`config.mk`:
```
export PLATFORM = ihp-sg13g2
export DESIGN_NAME = fifo_stream_reader
export DESIGN_NICKNAME = d
export VERILOG_FILES = /design/src/rtl/fifo_stream_reader.sv
export SDC_FILE = /design/constraint.sdc
export NUM_CORES = 1
export LEC_CHECK = 0
export ABC_AREA = 1
export BUFFER_PORTS_ARGS = -buffer_cell sg13g2_buf_1
export CORE_AREA = 30 30 94 97
export CTS_BUF_LIST = sg13g2_buf_4 sg13g2_buf_8 sg13g2_buf_16
export CTS_CLUSTER_DIAMETER = 200
export CTS_CLUSTER_SIZE = 6
export DETAILED_ROUTE_END_ITERATION = 8
export DIE_AREA = 0 0 124 127
export HOLD_SLACK_MARGIN = 0.12
export PLACE_DENSITY = 0.79
export REMOVE_ABC_BUFFERS = 1
export SKIP_LAST_GASP = 1
export SLEW_MARGIN = 25
export SYNTH_ARGS = -nofsm -noshare
export SYNTH_HDL_FRONTEND = slang
export SYNTH_SLANG_ARGS = --single-unit
```
`constraint.sdc`:
```
create_clock -name clk -period 0.9 [get_ports clk]
set_input_delay 0 -clock clk [delete_from_list [all_inputs] [get_ports clk]]
set_output_delay 0 -clock clk [all_outputs]
set_load 0.03 [all_outputs]
```
`src/rtl/fifo_stream_reader.sv`:
```
// rtl/fifo_stream_reader.sv - FIFO read engine feeding a valid/ready stream
// through a 2-entry skid buffer, with frame-boundary marking.
module fifo_stream_reader #(
  parameter int DW        = 8,
  parameter int FRAME_LEN = 4,
  localparam int CW       = ($clog2(FRAME_LEN) > 0) ? $clog2(FRAME_LEN) : 1
) (
  input  logic          clk,
  input  logic          rst_n,
  input  logic          en_i,
  input  logic          fifo_empty_i,
  output logic          fifo_rd_en_o,
  input  logic [DW-1:0] fifo_rd_data_i,
  output logic [DW-1:0] m_data_o,
  output logic          m_valid_o,
  output logic          m_last_o,
  input  logic          m_ready_i,
  output logic [CW-1:0] beat_cnt_o
);

  logic [1:0]    occ;
  logic          inflight;
  logic [DW-1:0] head;
  logic [DW-1:0] tail;
  logic [CW-1:0] cnt;
  logic [2:0]    credit;
  logic          hs;
  logic          pop;
  logic          cnt_last;

  // Credit counts buffered beats plus the one whose read data arrives next cycle,
  // so the buffer can never be asked to hold a third word.
  assign credit       = {1'b0, occ} + {2'b0, inflight};
  assign hs           = m_valid_o & m_ready_i;
  assign fifo_rd_en_o = en_i & ~fifo_empty_i &
                        ((credit < 3'd2) | ((credit == 3'd2) & hs));
  assign pop          = fifo_rd_en_o & ~fifo_empty_i;

  assign cnt_last   = (cnt == CW'(FRAME_LEN - 1));
  assign m_data_o   = head;
  assign m_valid_o  = (occ != 2'd0);
  assign m_last_o   = cnt_last;
  assign beat_cnt_o = cnt;

  always_ff @(posedge clk or negedge rst_n) begin
    if (!rst_n) begin
      occ      <= 2'd0;
      inflight <= 1'b0;
      head     <= '0;
      tail     <= '0;
      cnt      <= '0;
    end else begin
      inflight <= pop;

      if (hs) begin
        cnt <= cnt_last ? '0 : cnt + CW'(1);
      end

      // inflight doubles as "capture fifo_rd_data_i this cycle".
      case (occ)
        2'd0: begin
          if (inflight) begin
            head <= fifo_rd_data_i;
            occ  <= 2'd1;
          end
        end
        2'd1: begin
          if (inflight && !hs) begin
            tail <= fifo_rd_data_i;
            occ  <= 2'd2;
          end else if (inflight && hs) begin
            head <= fifo_rd_data_i;
          end else if (hs) begin
            occ <= 2'd0;
          end
        end
        2'd2: begin
          if (hs) begin
            head <= tail;
            if (inflight) begin
              tail <= fifo_rd_data_i;
            end else begin
              occ <= 2'd1;
            end
          end
        end
        default: occ <= 2'd0;
      endcase
    end
  end

  always @(posedge clk) begin
    if (rst_n) begin
      assert (!((occ == 2'd2) && inflight && !hs));
    end
  end

endmodule
```
==> flow_summary.toml, run 1 <==
[worst_setup_path]
crit_path_start_kind = "flop"
worst_r2r_path_depth = 8
worstPathArrival_ps = 980
crit_chain = "inv_4, nor2_2, buf_2, buf_1, buf_2, nand2b_1, o21ai_1, a21oi_1"
cpPeakStageDelay_ps = 220
crit_type = "reg2reg"
reg2reg_from = "occ[1]"
r2r-end = "m_data_o[2]"
crit_path_top_delay_cell = "dfrbpq_2"
worstPathRequired_ps = 960
rrSetupSlack_ps = -20
crit_path_frequent_cell = "buf_2"
crit_fanout = 4
cp-end-kind = "flop"

[synthesis]
synth_most_common_cell = "nand2_1"
yosys_warnings = 1
synth_seq_cells = 21
syn_area_um2 = 1887
synth_area_leaders = "dfrbpq_1, nand2_1, nand3_1"
synth.top_cell.area_share_pct = 54.52
yosysTopAreaCell = "dfrbpq_1"
synth_common_cells = "nand2_1, dfrbpq_1, nand3_1"
synth_cells = 117
synth_ff_type = "dfrbpq_1"
ys_types = 19
yosysSeqAreaShare_pct = 54.52
syn_avg_cell_area_um2 = 16.13

[die]
initial_core_util_pct = 46.35
dieWidth_um = 124
core_area_um2 = 4072
tapCellCount = 0
rows = 17
die_area_um2 = 15750
io_pins = 26
fp.dieH_um = 127

[sta]
timing.final.crit_share_pct = 102.0
setup_ws_ps = -18.34
post-route-min-period_ps = 918.3
rsz0062_at_grt = "true"
drv_fanout = 0
worst_pin_slew_ps = 187.7
slew_headroom_pct = 92.51
fmax_mhz = 1089
tns_ps = -74.07
hold_violations = 0
hold_ws_ps = 132.5
finalClockSkew_ps = 7.935
maxSlewViolCount = 0
setup_viol = 9

[clock_tree]
cts_tree = "built"
htree_num_levels = 2
clk_latency_ps = 190
clockBufferDepth = 2
numCtsBuffers = 5
clockRootBuffer = "buf_4"
cts_num_sinks = 21
clk_pin_slew_worst_paths_ps = 50

[global_routing]
antenna_found_initial = 0
grt_pass1_vias = 984
grt_start_max_net_pins = 9
grt_pass1_wl_mm = 6.379
gr-total-overflow = 0
grt.total_usage_pct = 3.692

[route]
wl_per_cell_um = 24.70
drc = 0
vias_per_cell = 5.621
drt_first_iter_violations = 115
drt-pass1-iter-count = 4
vias = 1023
ant_nets = 0
drt_wl_total_mm = 4.496

[outcome]
status = "finished, violations left"
violations = "negative setup slack"

[cells_and_area]
final_cells = 182
final_nets = 194
nFillCells = 205
diodes = 0
area.growth.synth_to_final_pct = 40.87
drive_above_1_share_pct = 23.63

[min_path]
hp-start = "m_ready_i"
hold_path.class = "in2reg"
whs_path_depth = 4
hold_path_end = "beat_cnt_o[0]"

[power]
leakagePower_uw = 0.1091
ir_drop_mv = 10.43
power_density_nw_per_um2 = 1467

[placement]
dp.cells = 149
io_buffer_count = 25
gp_routability_congestion = 0.5080
hpwl_mm = 2.992

[flow_run]
max-cap-violations = 0
==> routing by layer <==
layer   wire [um]  GRT usage (%)
Metal2       2631          10.45
Metal3       1715          5.033
Metal5          0              0
Metal4        149              0
==> through the flow <==
step / setup WS [ps] / area (um^2) / power (uW) / utilization [%]
2_1_floorplan: -247.7 / 1794 / 2739 / -
3_3_place_gp: 31.47 / 2087 / 3103 / 51.25
3_5_place_dp: -10.05 / 2087 / 3164 / 51.25
4_1_cts: -10.82 / 2455 / 3707 / 60.29
5_1_grt: -92.21 / 2658 / 4114 / 65.29
6_report: -18.34 / 2658 / 3900 / 65.29
==> cell families after synthesis <==
logic type                after synthesis  share of synthesized area [%]
buffers and inverters                  11                          7.308
xor gates and xnor gates                2                          1.538
AOI/OAI and AO/OA                      19                          9.135
and+or+nand+nor                        64                          27.50
DFF                                    21                          54.52
==> report_power, final <==
| group | internal [uW] | switching (uW) | total (uW) |
|---|---|---|---|
| Sequential | 1840 | 168 | 2010 |
| Combinational | 646 | 806 | 1450 |
| Clock | 215 | 221 | 436 |
==> critical path, delay by kind of cell, from the launching register on <==
kind | cells | cell delay (ps)
AOI/OAI and AO/OA | 2 | 130
and+or+nand+nor | 2 | 140
DFF | 1 | 220
buffers and inverters | 4 | 300
==> cell usage in the layout, fill, tap and decap left out, types with 2 or more instances in the layout <==
| cell | Yosys | routed |
|---|---|---|
| nand2_1 | 27 | 15 |
| nand3_1 | 12 | 12 |
| dfrbpq_2 | 0 | 2 |
| dlygate4sd3_1 | 0 | 12 |
| buf_16 | 1 | 2 |
| nand2_2 | 3 | 15 |
| buf_2 | 1 | 8 |
| o21ai_1 | 9 | 9 |
| nor2_2 | 1 | 3 |
| buf_1 | 0 | 34 |
| inv_1 | 5 | 8 |
| nor2_1 | 11 | 9 |
| buf_8 | 1 | 4 |
| a21oi_1 | 10 | 9 |
| nand2b_1 | 9 | 9 |
| dfrbpq_1 | 21 | 19 |
| buf_4 | 1 | 6 |
==> final cells by class <==
type / instances / area (um^2) / area share [%]
clock buffers: 5 / 72.58 / 2.730
clock inverters: 3 / 16.33 / 0.6143
inverters: 7 / 45.36 / 1.706
multi-input cells: 85 / 776.6 / 29.21
flip-flops and latches: 21 / 1032 / 38.84
repair buffers: 61 / 714.9 / 26.89
==> worst max path at each step <==
stage	from	end	slack, ps	depth (start not counted)
after floorplan	occ[1]	tail[0]	-250	6
after CTS	occ[1]	fifo_rd_en_o	-10	6
final	occ[1]	m_data_o[2]	-20	8
after global routing	occ[1]	fifo_rd_en_o	-90	6
after global placement	occ[1]	m_data_o[5]	30	7
after detailed placement	occ[1]	m_data_o[6]	-10	7
==> registers in the layout (all words and copies together), names as in the netlist <==
| name | cells |
|---|---|
| beat_cnt_o | 2 |
| inflight | 1 |
| m_data_o | 8 |
| tail | 8 |
| occ | 2 |
==> timing repair <==
item	CTS	global route
setup buffers	4	9
endpoints found under the hold margin	20	0
endpoints found under the setup margin	4	16
pin swaps	4	7
gates resized for setup	11	22
hold buffers	12	0
(Power assumes the default switching activity.)
==> run 2: changes to the inputs <==
Settings changed: ABC_AREA 1 to unset, CORE_AREA 30 30 94 97 to 30 30 96 148, DIE_AREA 0 0 124 127 to 0 0 126 178, PLACE_DENSITY 0.79 to 0.48.
==> flow_summary.toml, run 2 <==
[outcome]
status = "complete, no violations"

[sta]
drv_fanout = 0
setup_viol = 0
fmax_mhz = 1171
slew_headroom_pct = 91.91
finalClockSkew_ps = 3.276
hold_violations = 0
timing.final.crit_share_pct = 94.92
worst_pin_slew_ps = 203.0
setup_ws_ps = 45.75
post-route-min-period_ps = 854.2
maxSlewViolCount = 0

[power]
power_uw = 3121
switching_power_uw = 759.8
ir_drop_mv = 9.048
internal_power_uw = 2360
power_density_nw_per_um2 = 1284
combPwrFrac_pct = 25.6
leakagePower_uw = 0.3427
swShare_pct = 24.35
seq_power_share_pct = 60.7
p_clk_share_pct = 13.7

[route]
wl_per_cell_um = 27.55
drt-pass1-iter-count = 4
drt_wl_total_mm = 3.637
vias_per_cell = 5.402
drt_first_iter_violations = 13
drc = 0
ant_nets = 0
metal3_wirelength_mm = 1.609
metal4WireLength_um = 99
wl_metal2_mm = 1.929
vias = 713

[global_routing]
grt.total_usage_pct = 2.413
grt_start_max_net_pins = 9
grt_pass1_vias = 794
gr-total-overflow = 0
grt_pass1_wl_mm = 5.515
antenna_found_initial = 0

[synthesis]
synth_common_cells = "mux2_1, dfrbpq_1, o21ai_1"
yosys_warnings = 1
synth.top_cell.area_share_pct = 55.97
synth_seq_cells = 21
synth_comb_area_leader = "multiplexers"
synth-xor-area-share_pct = 1.579
synth_cells = 79
synth-compound-area-share_pct = 5.035
synth_ff_type = "dfrbpq_1"
yosys-mux-area-fraction_pct = 23.69
yosysTopAreaCell = "dfrbpq_1"
yosysSeqAreaShare_pct = 55.97
ys_types = 19
syn_area_um2 = 1838
synth_area_leaders = "dfrbpq_1, mux2_1, buf_16"
syn_avg_cell_area_um2 = 23.27
synth-simple-area-share_pct = 8.786
synth_most_common_cell = "mux2_1"

[cells_and_area]
final_common_cell = "buf_1"
nFillCells = 521
diodes = 0
drive_above_1_share_pct = 22.73
final_cell_mix = "buf_1, mux2_1, dfrbpq_1"
area.growth.synth_to_final_pct = 32.28
final_nets = 144

[clock_tree]
clk_pin_slew_worst_paths_ps = 50
clockRootBuffer = "buf_4"
cts_tree = "built"
clk_latency_ps = 190
numCtsBuffers = 5
clockBufferDepth = 2
cts_num_sinks = 21
htree_num_levels = 2

[worst_setup_path]
worstPathRequired_ps = 970
crit_type = "reg2reg"
crit_fanout = 8
worstPathArrival_ps = 930
crit_path_start_kind = "flop"
cp-end-kind = "flop"

[placement]
hpwl_mm = 2.836
io_buffer_count = 25
dp_slack_ps = 14.17
gp_routability_congestion = 0.5144

[die]
fp.dieH_um = 178
dieWidth_um = 126
tapCellCount = 0
die_area_um2 = 22430
rows = 31
io_pins = 26
initial_core_util_pct = 23.85
core_area_um2 = 7706

[flow_run]
max-cap-violations = 0

[min_path]
hold_path.class = "in2async"
-- run 2: cell types whose count changed in the layout (fill, tap and decap cells not counted), moves of 3 or more --
cell | previous run | this run
mux2_1 | 0 | 24
nand2_2 | 15 | 2
a21oi_1 | 9 | 1
nand2_1 | 15 | 2
nand3_1 | 12 | 1
buf_1 | 34 | 30
nor2_1 | 9 | 1
a21oi_2 | 1 | 4
inv_1 | 8 | 5
nand2b_1 | 9 | 2
buf_2 | 8 | 2
nor2_2 | 3 | 0
o21ai_1 | 9 | 4
-- run 2: metal layers --
layer   up-vias  share of wire, %  GRT usage, %
Metal5        -                 0             0
Metal4        0               2.7             0
Metal3       18                44         3.747
Metal2      300                53         6.171
Metal1      395                 -             -
-- run 2: cell families after synthesis --
group | count (synthesis)
flops | 21
simple gates | 17
compound gates | 9
xor+xnor | 2
buf+inv | 6
mux | 24
-- run 2: area by class of cell --
class / instances / area, um^2 / share of cell area [%]
Inverter: 3 / 18.14 / 0.7463
Multi-Input combinational cell: 52 / 756.6 / 31.12
Timing Repair Buffer: 48 / 533.4 / 21.94
Clock buffer: 5 / 72.58 / 2.985
Sequential cell: 21 / 1034 / 42.54
Clock inverter: 3 / 16.33 / 0.6716
-- run 2: final timing paths --
path	start	end	slack [ps]	cells past startpoint
worst max-delay path	occ[1]	m_data_o[7]	50	5
worst min-delay path	rst_n	tail[7]	140	1
worst max register to register	occ[1]	m_data_o[7]	50	5
worst min register to register	beat_cnt_o[1]	beat_cnt_o[1]	290	1
max in group asynchronous	rst_n	tail[1]	560	2
min in group clk	m_ready_i	occ[0]	250	4
-- run 2: per-stage QoR --
stage	TNS (ps)	area, um^2	cells	utilization, %	hold slack (ps)
3_3_place_gp	0	2041	109	26.49	131.2
4_1_cts	0	2382	131	30.92	155.9
6_report	0	2431	132	31.55	140.0
3_5_place_dp	0	2041	109	26.49	134.4
5_1_grt	-3.774	2431	132	31.55	153.6
2_1_floorplan	-1410	1764	76	-	82.56
-- run 2: worst max-delay path, cell delays in order, from the launching register on --
cell and delay [ps]:
dfrbpq_2 230, nand2b_2 120, a21oi_2 60, a21oi_2 80, buf_8 100, mux2_1 160
-- run 2: power groups by stage --
stage                     Clock [uW]  Combinational (uW)  Sequential (uW)
after floorplan                    0                 337             2050
after global placement             0                 751             1900
after detailed placement           0                 758             1910
after CTS                        443                 809             1900
after global routing             489                 870             1930
final                            427                 799             1890
-- run 2: timing repair --
| action | in CTS | in global routing |
|---|---|---|
| pin swaps | 1 | 3 |
| endpoints found under the hold margin | 18 | 0 |
| hold buffers | 11 | 0 |
| resized for setup | 9 | 6 |
| setup buffers | 3 | 1 |
| endpoints found under the setup margin | 2 | 17 |
==> run 3: changes to the inputs <==
Settings changed: MAX_ROUTING_LAYER set to Metal4.
==> flow_summary.toml, run 3 (synthesized netlist as in run 2, its figures left out) <==
[outcome]
status = "complete, no violations"

[route]
metal3_wirelength_mm = 1.609
wl_metal2_mm = 1.983
metal4WireLength_um = 39
drt_wl_total_mm = 3.632
vias_per_cell = 5.371
drt-pass1-iter-count = 4
vias = 709
highest_layer = "Metal4"
drt_first_iter_violations = 12
wl_per_cell_um = 27.52
ant_nets = 0
drc = 0

[worst_setup_path]
crit_path_frequent_cell = "a21oi_2"
critPathTopFamily = "flip-flops"
worstPathRequired_ps = 970
r2r-end = "m_data_o[7]"
reg2reg_from = "occ[1]"
crit_path_start_kind = "flop"
worst-path-buf-inv = 1
cp-end-kind = "flop"
crit_chain = "nand2b_2, a21oi_2, a21oi_2, buf_8, mux2_1"
crit_fanout = 8
startpoint = "occ[1]"
crit_type = "reg2reg"
rrSetupSlack_ps = 40
worstPathArrival_ps = 940
cp.depth = 5
crit_path_top_delay_cell = "dfrbpq_2"
cpPeakStageDelay_ps = 240
crit_end = "m_data_o[7]"
worst_r2r_path_depth = 5

[placement]
dp.cells = 109
hpwl_mm = 2.836
gp_routability_congestion = 0.6350
dpl-instance-area_um2 = 2041
io_buffer_count = 25

[clock_tree]
clk_pin_slew_worst_paths_ps = 40
htree_num_levels = 2
cts_num_sinks = 21
clk_latency_ps = 190
clockBufferDepth = 2
clockRootBuffer = "buf_4"
numCtsBuffers = 5
cts_tree = "built"

[global_routing]
grt_pass1_vias = 793
grt_start_max_net_pins = 9
gr-total-overflow = 0
grt.total_usage_pct = 3.323
grt_pass1_wl_mm = 5.558
antenna_found_initial = 0

[power]
switching_power_uw = 755.9
p_clk_share_pct = 13.6
combPwrFrac_pct = 25.6
power_uw = 3117
power_density_nw_per_um2 = 1282
seq_power_share_pct = 60.8
ir_drop_mv = 9.048
leakagePower_uw = 0.3427
internal_power_uw = 2361
swShare_pct = 24.25

[die]
io_pins = 26
core_area_um2 = 7706
dieWidth_um = 126
initial_core_util_pct = 23.85
tapCellCount = 0
fp.dieH_um = 178
die_area_um2 = 22430
rows = 31

[sta]
fmax_mhz = 1157
timing.final.crit_share_pct = 96.00
hold_violations = 0
slew_headroom_pct = 91.93
finalClockSkew_ps = 3.535
maxSlewViolCount = 0
setup_viol = 0
worst_pin_slew_ps = 202.3
drv_fanout = 0
tns_ps = 0
post-route-min-period_ps = 864.0

[cells_and_area]
final_common_cell = "buf_1"
final_cells = 132
final_nets = 144
drive_above_1_share_pct = 22.73
utilization_pct = 31.55
area.growth.synth_to_final_pct = 32.28
final_cell_mix = "buf_1, mux2_1, dfrbpq_1"
diodes = 0
post-route-cell-area_um2 = 2431

[flow_run]
max-cap-violations = 0

[min_path]
hold_path.class = "in2async"
-- run 3: what timing repair did --
| item | 4_1_cts | 5_1_grt |
|---|---|---|
| pin swaps | 1 | 3 |
| gates resized for setup | 9 | 6 |
| endpoints found under the hold margin | 18 | 0 |
| hold buffers | 11 | 0 |
| endpoints found under the setup margin | 2 | 17 |
| setup buffers | 3 | 1 |
-- run 3: worst reg2reg max path, delay by kind of cell, from the launching register on --
family | cells | stage delay, ps
multiplexers | 1 | 160
buffers and inverters | 1 | 100
AO/OA/AOI/OAI | 2 | 140
flip-flops | 1 | 240
AND/OR/NAND/NOR | 1 | 120
-- run 3: final cells by class --
class,count,area (um^2)
multi-input cells,52,756.6
repair buffers,48,533.4
clock inverters,3,16.33
flip-flops and latches,21,1034
inverters,3,18.14
clock buffers,5,72.58
fillers,521,5274
-- run 3: metrics by stage --
stage | hold slack, ps | setup WS [ps]
5_1_grt | 156.9 | -0.8071
2_1_floorplan | 82.56 | -142.9
3_3_place_gp | 131.2 | 46.26
3_5_place_dp | 134.4 | 14.17
4_1_cts | 155.9 | 4.628
6_report | 141.8 | 36.01
-- run 3: how the worst min path moves through the flow --
stage / slack, ps / start / endpoint / cells after the start
after global placement: 130 / fifo_empty_i / inflight / 2
after CTS: 160 / rst_n / tail[7] / 1
after detailed placement: 130 / fifo_empty_i / inflight / 2
final: 140 / rst_n / tail[7] / 1
after floorplan: 80 / fifo_empty_i / fifo_rd_en_o / 1
after global routing: 160 / rst_n / tail[7] / 1
-- run 3: power by group through the flow --
stage	clock network (uW)	registers (uW)	logic [uW]
3_3_place_gp	0	1900	751
5_1_grt	485	1930	870
3_5_place_dp	0	1910	758
2_1_floorplan	0	2050	337
4_1_cts	443	1900	809
6_report	424	1890	798
-- run 3: metal layers --
layer / vias to the layer above / GRT usage (%)
Metal4: 0 / 0.02099
Metal3: 11 / 3.827
Metal1: 396 / -
Metal5: - / -
Metal2: 302 / 5.961
